--- src/rtl/cmvn_stream.sv ---
// Streaming cepstral mean/variance normaliser.
// Computes out = sat(round((in - mean[ch]) * istd[ch] / 2^FRAC_BITS)) over a
// channel-interleaved valid/ready stream, using a two-stage stallable pipeline.
// Per-channel mean/istd tables can be written while the block is idle.
module cmvn_stream #(
  parameter  int DATA_W     = 32,
  parameter  int COEF_W     = 32,
  parameter  int NUM_CH     = 20,
  parameter  int NUM_FRAMES = 50,
  parameter  int FRAC_BITS  = 24,
  parameter  int SAT_EN     = 1,
  localparam int CH_W       = (NUM_CH > 1) ? $clog2(NUM_CH) : 1
) (
  input  logic                     clk,
  input  logic                     rst_n,
  input  logic                     start,
  input  logic                     coef_we,
  input  logic                     coef_sel,
  input  logic [CH_W-1:0]          coef_addr,
  input  logic signed [COEF_W-1:0] coef_wdata,
  input  logic                     in_valid,
  output logic                     in_ready,
  input  logic signed [DATA_W-1:0] in_data,
  output logic                     out_valid,
  input  logic                     out_ready,
  output logic signed [DATA_W-1:0] out_data,
  output logic [CH_W-1:0]          out_ch,
  output logic                     out_last,
  output logic                     busy,
  output logic                     done
);

  localparam int TOTAL  = NUM_CH * NUM_FRAMES;
  localparam int ACC_W  = $clog2(TOTAL + 1);
  localparam int FR_W   = (NUM_FRAMES > 1) ? $clog2(NUM_FRAMES) : 1;
  localparam int DIFF_W = DATA_W + 1;
  localparam int PROD_W = DATA_W + COEF_W + 1;

  localparam logic signed [PROD_W-1:0] RND   = PROD_W'(1) <<< (FRAC_BITS - 1);
  localparam logic signed [PROD_W-1:0] MAX_P = (PROD_W'(1) <<< (DATA_W - 1)) - PROD_W'(1);
  localparam logic signed [PROD_W-1:0] MIN_P = -(PROD_W'(1) <<< (DATA_W - 1));

  typedef enum logic [1:0] {IDLE, RUN, DRAIN} state_e;

  state_e                     state_q;
  logic [ACC_W-1:0]           acc_q;
  logic [CH_W-1:0]            ch_q;
  logic [FR_W-1:0]            frame_q;
  logic                       done_q;

  logic signed [COEF_W-1:0]   mean_q [NUM_CH];
  logic signed [COEF_W-1:0]   istd_q [NUM_CH];

  logic                       vld_p1_q;
  logic                       last_p1_q;
  logic [CH_W-1:0]            ch_p1_q;
  logic signed [DIFF_W-1:0]   diff_p1_q;

  logic                       out_valid_q;
  logic                       out_last_q;
  logic [CH_W-1:0]            out_ch_q;
  logic signed [DATA_W-1:0]   out_data_q;

  logic                       adv_d;
  logic                       in_ready_d;
  logic                       in_fire_d;
  logic                       last_in_d;
  logic                       out_fire_d;
  logic                       coef_wr_d;
  logic signed [DIFF_W-1:0]   diff_d;
  logic signed [DATA_W-1:0]   res_d;

  // Widen both operands by one bit so the subtraction never overflows.
  function automatic logic signed [DIFF_W-1:0] sub_mean(
    input logic signed [DATA_W-1:0] x,
    input logic signed [COEF_W-1:0] m
  );
    logic signed [DIFF_W-1:0] a;
    logic signed [DIFF_W-1:0] b;
    a = DIFF_W'(x);
    b = DIFF_W'(m);
    return a - b;
  endfunction

  // Full-precision signed product of the difference and the inverse std.
  function automatic logic signed [PROD_W-1:0] mul_istd(
    input logic signed [DIFF_W-1:0] d,
    input logic signed [COEF_W-1:0] s
  );
    logic signed [PROD_W-1:0] a;
    logic signed [PROD_W-1:0] b;
    a = PROD_W'(d);
    b = PROD_W'(s);
    return a * b;
  endfunction

  // Round half toward +inf, drop the fraction, then clamp or wrap to DATA_W.
  function automatic logic signed [DATA_W-1:0] round_sat(
    input logic signed [PROD_W-1:0] p
  );
    logic signed [PROD_W-1:0] r;
    r = (p + RND) >>> FRAC_BITS;
    if (SAT_EN != 0) begin
      if (r > MAX_P) return MAX_P[DATA_W-1:0];
      if (r < MIN_P) return MIN_P[DATA_W-1:0];
    end
    return r[DATA_W-1:0];
  endfunction

  assign adv_d      = !out_valid_q || out_ready;
  assign in_ready_d = (state_q == RUN) && adv_d && (acc_q < ACC_W'(TOTAL));
  assign in_fire_d  = in_valid && in_ready_d;
  assign last_in_d  = (frame_q == FR_W'(NUM_FRAMES - 1)) && (ch_q == CH_W'(NUM_CH - 1));
  assign out_fire_d = out_valid_q && out_ready;
  assign coef_wr_d  = (state_q == IDLE) && coef_we &&
                      ({{(32 - CH_W){1'b0}}, coef_addr} < 32'(NUM_CH));
  assign diff_d     = sub_mean(in_data, mean_q[ch_q]);
  assign res_d      = round_sat(mul_istd(diff_p1_q, istd_q[ch_p1_q]));

  // Job FSM: sample/channel/frame counters and the completion pulse.
  always_ff @(posedge clk or negedge rst_n) begin
    if (!rst_n) begin
      state_q <= IDLE;
      acc_q   <= '0;
      ch_q    <= '0;
      frame_q <= '0;
      done_q  <= 1'b0;
    end else begin
      done_q <= 1'b0;
      case (state_q)
        IDLE: begin
          if (start) begin
            state_q <= RUN;
            acc_q   <= '0;
            ch_q    <= '0;
            frame_q <= '0;
          end
        end
        RUN: begin
          if (in_fire_d) begin
            acc_q <= acc_q + ACC_W'(1);
            if (ch_q == CH_W'(NUM_CH - 1)) begin
              ch_q    <= '0;
              frame_q <= frame_q + FR_W'(1);
            end else begin
              ch_q <= ch_q + CH_W'(1);
            end
            if (last_in_d) state_q <= DRAIN;
          end
        end
        DRAIN: begin
          if (out_fire_d && out_last_q) begin
            state_q <= IDLE;
            done_q  <= 1'b1;
          end
        end
        default: state_q <= IDLE;
      endcase
    end
  end

  // Coefficient tables: identity at reset, writable only while idle.
  always_ff @(posedge clk or negedge rst_n) begin
    if (!rst_n) begin
      for (int i = 0; i < NUM_CH; i++) begin
        mean_q[i] <= '0;
        istd_q[i] <= COEF_W'(1) <<< FRAC_BITS;
      end
    end else if (coef_wr_d) begin
      if (coef_sel) istd_q[coef_addr] <= coef_wdata;
      else          mean_q[coef_addr] <= coef_wdata;
    end
  end

  // Pipeline control and output registers; everything holds while stalled.
  always_ff @(posedge clk or negedge rst_n) begin
    if (!rst_n) begin
      vld_p1_q    <= 1'b0;
      last_p1_q   <= 1'b0;
      ch_p1_q     <= '0;
      out_valid_q <= 1'b0;
      out_last_q  <= 1'b0;
      out_ch_q    <= '0;
      out_data_q  <= '0;
    end else if (adv_d) begin
      // stage 1 -> stage 2 boundary
      vld_p1_q  <= in_fire_d;
      last_p1_q <= in_fire_d && last_in_d;
      if (in_fire_d) ch_p1_q <= ch_q;
      // stage 2 -> output boundary
      out_valid_q <= vld_p1_q;
      out_last_q  <= vld_p1_q && last_p1_q;
      if (vld_p1_q) begin
        out_ch_q   <= ch_p1_q;
        out_data_q <= res_d;
      end
    end
  end

  // Stage 1 difference register; data only, so no reset.
  always_ff @(posedge clk) begin
    if (adv_d && in_fire_d) diff_p1_q <= diff_d;
  end

  assign in_ready  = in_ready_d;
  assign out_valid = out_valid_q;
  assign out_data  = out_data_q;
  assign out_ch    = out_ch_q;
  assign out_last  = out_last_q;
  assign busy      = (state_q != IDLE);
  assign done      = done_q;

endmodule

--- config.mk ---
export PLATFORM = asap7
export DESIGN_NAME = cmvn_stream
export DESIGN_NICKNAME = d
export VERILOG_FILES = /design/src/rtl/cmvn_stream.sv
export SDC_FILE = /design/constraint.sdc
export NUM_CORES = 2
export LEC_CHECK = 0
export ABC_AREA = 1
export ABC_CLOCK_PERIOD_IN_PS = 1560
export BUFFER_PORTS_ARGS = -buffer_cell BUFx2_ASAP7_75t_R
export CAP_MARGIN = 15
export CORE_ASPECT_RATIO = 0.6
export CORE_MARGIN = 3
export CORE_UTILIZATION = 64
export CORNER = TC
export DETAILED_ROUTE_END_ITERATION = 8
export MAX_ROUTING_LAYER = M5
export PLACE_DENSITY = 0.84
export SLEW_MARGIN = 40
export SYNTH_ARGS = -nofsm -noshare
export SYNTH_HDL_FRONTEND = slang
export SYNTH_SLANG_ARGS = --single-unit
--- constraint.sdc ---
# times in ps, capacitances in fF
create_clock -name clk -period 1560 [get_ports clk]
set_clock_uncertainty 10 [all_clocks]
set_input_delay 312 -clock clk [delete_from_list [all_inputs] [get_ports clk]]
set_output_delay 312 -clock clk [all_outputs]
set_load 2 [all_outputs]
[After elaboration in Yosys (flattened, before gate mapping)]
Cells that the tools add are included.
Widths: inputs -> output; s select.
Cells by class
  add/subtract/negate cells: 5
  $mul: 1
  $lt $le $gt $ge: 8
  equality and inequality tests: 9
  muxes and demuxes: 35
  bitwise gates (word level): 4
  reduce and logical (&&, ||, !) cells: 24
Operators with widths (number)
  $bwmux 640: 2
  $bmux 32 s5: 2
  $mux 32: 9
  $demux 32 s5: 1
  $add 65x25->65 const B: 1
  $mul 33x32->65: 1
  $gt 41x32->1 const B: 1
  $lt 41x32->1 const B: 1
  $sub 32x32->33: 1
  $mux 10: 2
  $pmux 10 s2: 1
  $ge 6x6->1 const B: 3
  $mux 6: 3
  $not 5->6: 3
  $mux 5: 3
  $logic_and 1x1->1: 12
  $pmux 6 s2: 1
  $add 10x1->10 const B: 1
  $lt 10x10->1 const B: 1
  $pmux 5 s2: 1
  $mux 2: 4
  $ne 2x2->1 const B: 4
  $reduce_and 2->1: 4
  $reduce_and 4->1: 2
  17 further kinds: 22
Word-level totals
  register bits: 1383

[Longest topological paths before layout]
  depth in word-level cells: 11
  gate-level depth with buffers: 52

[Worst setup path before layout]
No wires, ideal clock.
  path type: register -> register
  start point: reg ch_p1_q[0]
  end point: reg out_data_q[10], in the netlist out_data[10]
  setup time: 24.0 ps
  data arrival time: 1456.6 ps
  data required time: 1526.0 ps
  path slack: 69.4 ps
  stages on the path, launching flop included: 47
  buffers on the path: 13
  clock period less this slack: 1490.6 ps
  cells stage by stage: DFFASRHQNx1 -> BUFx6f -> INVx4 -> BUFx4f -> BUFx4f -> BUFx2 -> BUFx2 -> BUFx2 -> BUFx2 -> BUFx2 -> BUFx2 -> BUFx2 -> BUFx2 -> AO21x1 -> AO21x1 -> AO21x1 -> AND2x2 -> BUFx2 -> [... 11 more ...] -> FAx1 -> INVx1 -> FAx1 -> INVx1 -> FAx1 -> XOR2x2 -> AND2x2 -> AND2x2 -> AND2x2 -> AO221x1 -> AOI21x1 -> XNOR2x2 -> OR2x2 -> NOR2x1 -> NAND3x1 -> AOI21x1 -> BUFx6f -> AOI21x1
On the way
  word-level cells in the longest chain between the ends: 10
  elaborated cells between the ends (all ways): 14
  classes of those cells: add/sub: 1; mul: 1; order compare: 2; mux: 9; bitwise: 1
RTL lines
  start: declaration: RTL line 56  | logic [CH_W-1:0] ch_p1_q;
  start signal: assignment: RTL line 189  | if (in_fire_d) ch_p1_q <= ch_q;
  $not 5->6 (not written as such) *: RTL line 118  | assign res_d = round_sat(mul_istd(diff_p1_q, istd_q[ch_p1_q]));
  $bmux 32 s5 *: RTL line 118
  $mux 32 (not written as such) * (2 in series): RTL line 118
  $mul 33x32->65 *: RTL line 94  | return a * b;
  $add 65x25->65 *: RTL line 102  | r = (p + RND) >>> FRAC_BITS;
  $lt 41x32->1 / $gt 41x32->1 (equally long branches): RTL line 105, 104
  $mux 32 (tied with other cells): RTL line 105  | if (r < MIN_P) return MIN_P[DATA_W-1:0];
  $mux 32 / $mux 1 (equally long branches): RTL line 105
  $mux 32 *: RTL line 107  | return r[DATA_W-1:0];
  end signal: assignment: RTL line 195  | out_data_q <= res_d;
  end: declaration: RTL line 62  | logic signed [DATA_W-1:0] out_data_q;
Mark *: on every way between the ends. The rest lies on a longest branch, timed or not. The select of a mux whose other input is x is not followed.
A chain may end at the register's enable or synchronous reset.

[Worst setup path in the final report]
  start point: reg ch_p1_q[2]
  end point: reg out_data_q[4], in the netlist out_data[4]
Same word-level chain as after synthesis.

==> flow_summary_export.csv <==
group,metric,value,unit
status,status,"finished with violations",
sta,setup_viol,0,
clock_network,cts.sinks,1383,
yosys,yosys-top-cells-area,"DFFASRHQNx1 33%, AO21x1 15%, FAx1 14%",
global_routing,gr-total-overflow,0,
final_layout,multi_input_area,871,um2
sta,fin_crit,1530,ps
job,maxCapViolCount,0,
route,first_pass_iters,7,
die,rows,140,
worst_hold_path,hp-class,"reg -> reg",
sta,period_share,0.981,
sta,hold_viol,0,
setup_path,slowest_delay,96,ps
yosys,synth_seq_cells,1383,
route,routed-via-count,113000,
status,violations,"max-slew violations",
setup_path,start_kind,"flop",
final_layout,drive_gt1_frac,0.133,
setup_path,cp.required,1630,ps
global_routing,gr-max-usage-layer,"M2",
final_layout,area_growth,7.70,%
setup_path,startpoint,"ch_p1_q[2]$_DFFE_PN0P_",
final_layout,fillers,11000,
setup_path,ff2ff_path_depth,35,
yosys,yosysSeqAreaShare,0.336,
clock_network,max-clock-path-buffers,3,
final_layout,n_antenna_cell,0,
route,antenna_left,0,
route,wl_per_cell,2.89,um
setup_path,timing.rr.end,"out_data[4]$_DFFE_PN0P_",
die,initial_core_util,0.646,
setup_path,end_kind,"flop",
global_routing,m4_usage,0.0658,
clock_network,root_buffer,"BUFx16f",
clock_network,cts_tree,"done",
global_routing,grt_use_total,0.200,
yosys,syn_area,1550,um2
global_routing,grt_use_m3,0.297,
yosys,synth_area_per_cell,0.125,um2
setup_path,arrival,1600,ps
worst_hold_path,min-delay-start,"acc_q[9]$_DFFE_PN0P_",
sta,drv_slew,19,
yosys,synthFlopType,"DFFASRHQNx1",
clock_network,clkSlewWorstSetupHoldPaths,18,ps
yosys,synth_most_common_cell,"AO21x1",
worst_hold_path,hold_end,"acc_q[9]$_DFFE_PN0P_",
global_routing,grt_pass1_vias,104000,
placed_design,portBuffers,117,
sta,grt_setup_unrepaired,"no",
clock_network,htreeDepth,3,
setup_path,worst-r2r-setup-slack,30,ps
sta,relSlewSlack,-0.0640,
die,num_io_pins,118,
yosys,syn_inst,12400,
yosys,ys_warn_count,1,
route,drt_iter0_markers,3639,
yosys,synthArstFlopShare,0.976,
setup_path,r2r_start,"ch_p1_q[2]$_DFFE_PN0P_",
final_layout,finalNetCount,14600,
setup_path,critPathSlowestCell,"DFFASRHQNx1",
sta,final.setup.tns,0,ps
placed_design,dp_hpwl,29000,um
sta,timing.fmax,654,MHz
sta,tightest_slew,340,ps
clock_network,worstSkewPairLatency,113,ps
yosys,yosysTopAreaCell,"DFFASRHQNx1",
global_routing,grt_use_m2,0.377,
die,die_w,69.6,um
yosys,synthTopCellsByCount,"2693 x AO21x1, 2225 x INVx1, 2192 x NOR2x1",
worst_hold_path,min_path_cells,1,
setup_path,worstPathMaxFanout,32,
yosys,synth_top_cell_area_share,0.330,
global_routing,grt_start_max_net_pins,138,
route,wirelength,40300,um
route,vias_per_cell,8.12,
global_routing,grt_pass1_wl,60700,um
die,die_y,44.2,um
yosys,synth_cell_types,42,
die,fp.dieArea,3070,um2
route,drc,0,
die,coreArea,2400,um2
clock_network,cts_made_buffers,68,
final_layout,seqCellArea,521,um2
placed_design,gp_congestion,0.755,
setup_path,critical_path_class,"reg -> reg",
## worst max-delay path, delay by kind of cell (launching register included)
kind / cells / cell delay (ps)
DFF: 1 / 96
AOI/OAI and AO/OA: 7 / 195
xor gates and xnor gates: 2 / 93
adders and majority gates: 8 / 412
and+or+nand+nor: 7 / 265
buffers and inverters: 11 / 381
## sequential cells by signal, summed over array words and instances (netlist names), 2 cells and up
name,cells
out_data,32
state_q,2
ch_q,5
out_ch,5
acc_q,10
frame_q,6
mean_q,640
diff_p1_q,33
ch_p1_q,5
istd_q,640
## cell families after synthesis
logic type,Yosys count,synth area share
compound gates,3435,0.210
simple gates,3099,0.175
xor+xnor,375,0.0387
other cells,1,0.0000282
buf+inv,3063,0.103
fa+ha+maj,1045,0.137
flops,1383,0.336
## through the flow
stage | instances | hold WS, ps | setup slack, ps | area [um2] | utilization
global placement | 13700 | 48.2 | 29.2 | 1590 | 0.664
CTS | 13900 | 48.6 | 3.73 | 1640 | 0.683
finish | 14000 | 49.2 | 29.9 | 1670 | 0.696
floorplan | 13800 | 45.5 | 69.4 | 1610 | -
global route | 14000 | 49.8 | 0.557 | 1670 | 0.696
detailed placement | 13700 | 47.7 | 9.22 | 1600 | 0.667
## placed cells by master, fill, tap and decap left out, types with 126 or more instances in the layout
cell type       n
NAND2x1       163
AOI21x1       251
AND2x2        574
INVx1        2218
BUFx2         126
XOR2x2        333
NOR2x1       2192
OAI21x1       126
FAx1         1031
DFFASRHQNx1  1350
TIEHIx1      1350
AO21x1       2692
BUFx3         163
## area by class of cell
class	instances	share of cell area
Clock buffer	94	0.0203
Clock inverter	29	0.00336
Inverter	2230	0.0586
Multi-Input combinational cell	7954	0.521
Sequential cell	1383	0.312
Tap cell	422	0.00736
Tie cell	1350	0.0353
Timing Repair Buffer	494	0.0423
## layer usage
metal	part of all wire	wire (um)
M2	0.27	10900
M3	0.47	18800
M4	0.24	9790
M5	0.019	780
M6	0	0
M7	0	0
## how the worst max path moves through the flow
| stage | slack (ps) | endpoint | cells after the start |
|---|---|---|---|
| after global routing | 0.6 | out_data[4]$_DFFE_PN0P_ | 38 |
| after CTS | 4 | out_data[3]$_DFFE_PN0P_ | 37 |
| final | 30 | out_data[4]$_DFFE_PN0P_ | 35 |
| after floorplan | 69 | out_data[10]$_DFFE_PN0P_ | 46 |
| after detailed placement | 9 | out_data[3]$_DFFE_PN0P_ | 37 |
| after global placement | 29 | out_data[2]$_DFFE_PN0P_ | 38 |
## repair_timing
item | CTS | global route
hold buffers | 0 | 0
gates resized for setup | 0 | 7
setup buffers | 0 | 7
endpoints found under the setup margin | 0 | 32
Power is left out: the tool's default activity adds up to more than one toggle a clock period on the data nets, which glitch-free logic cannot reach.
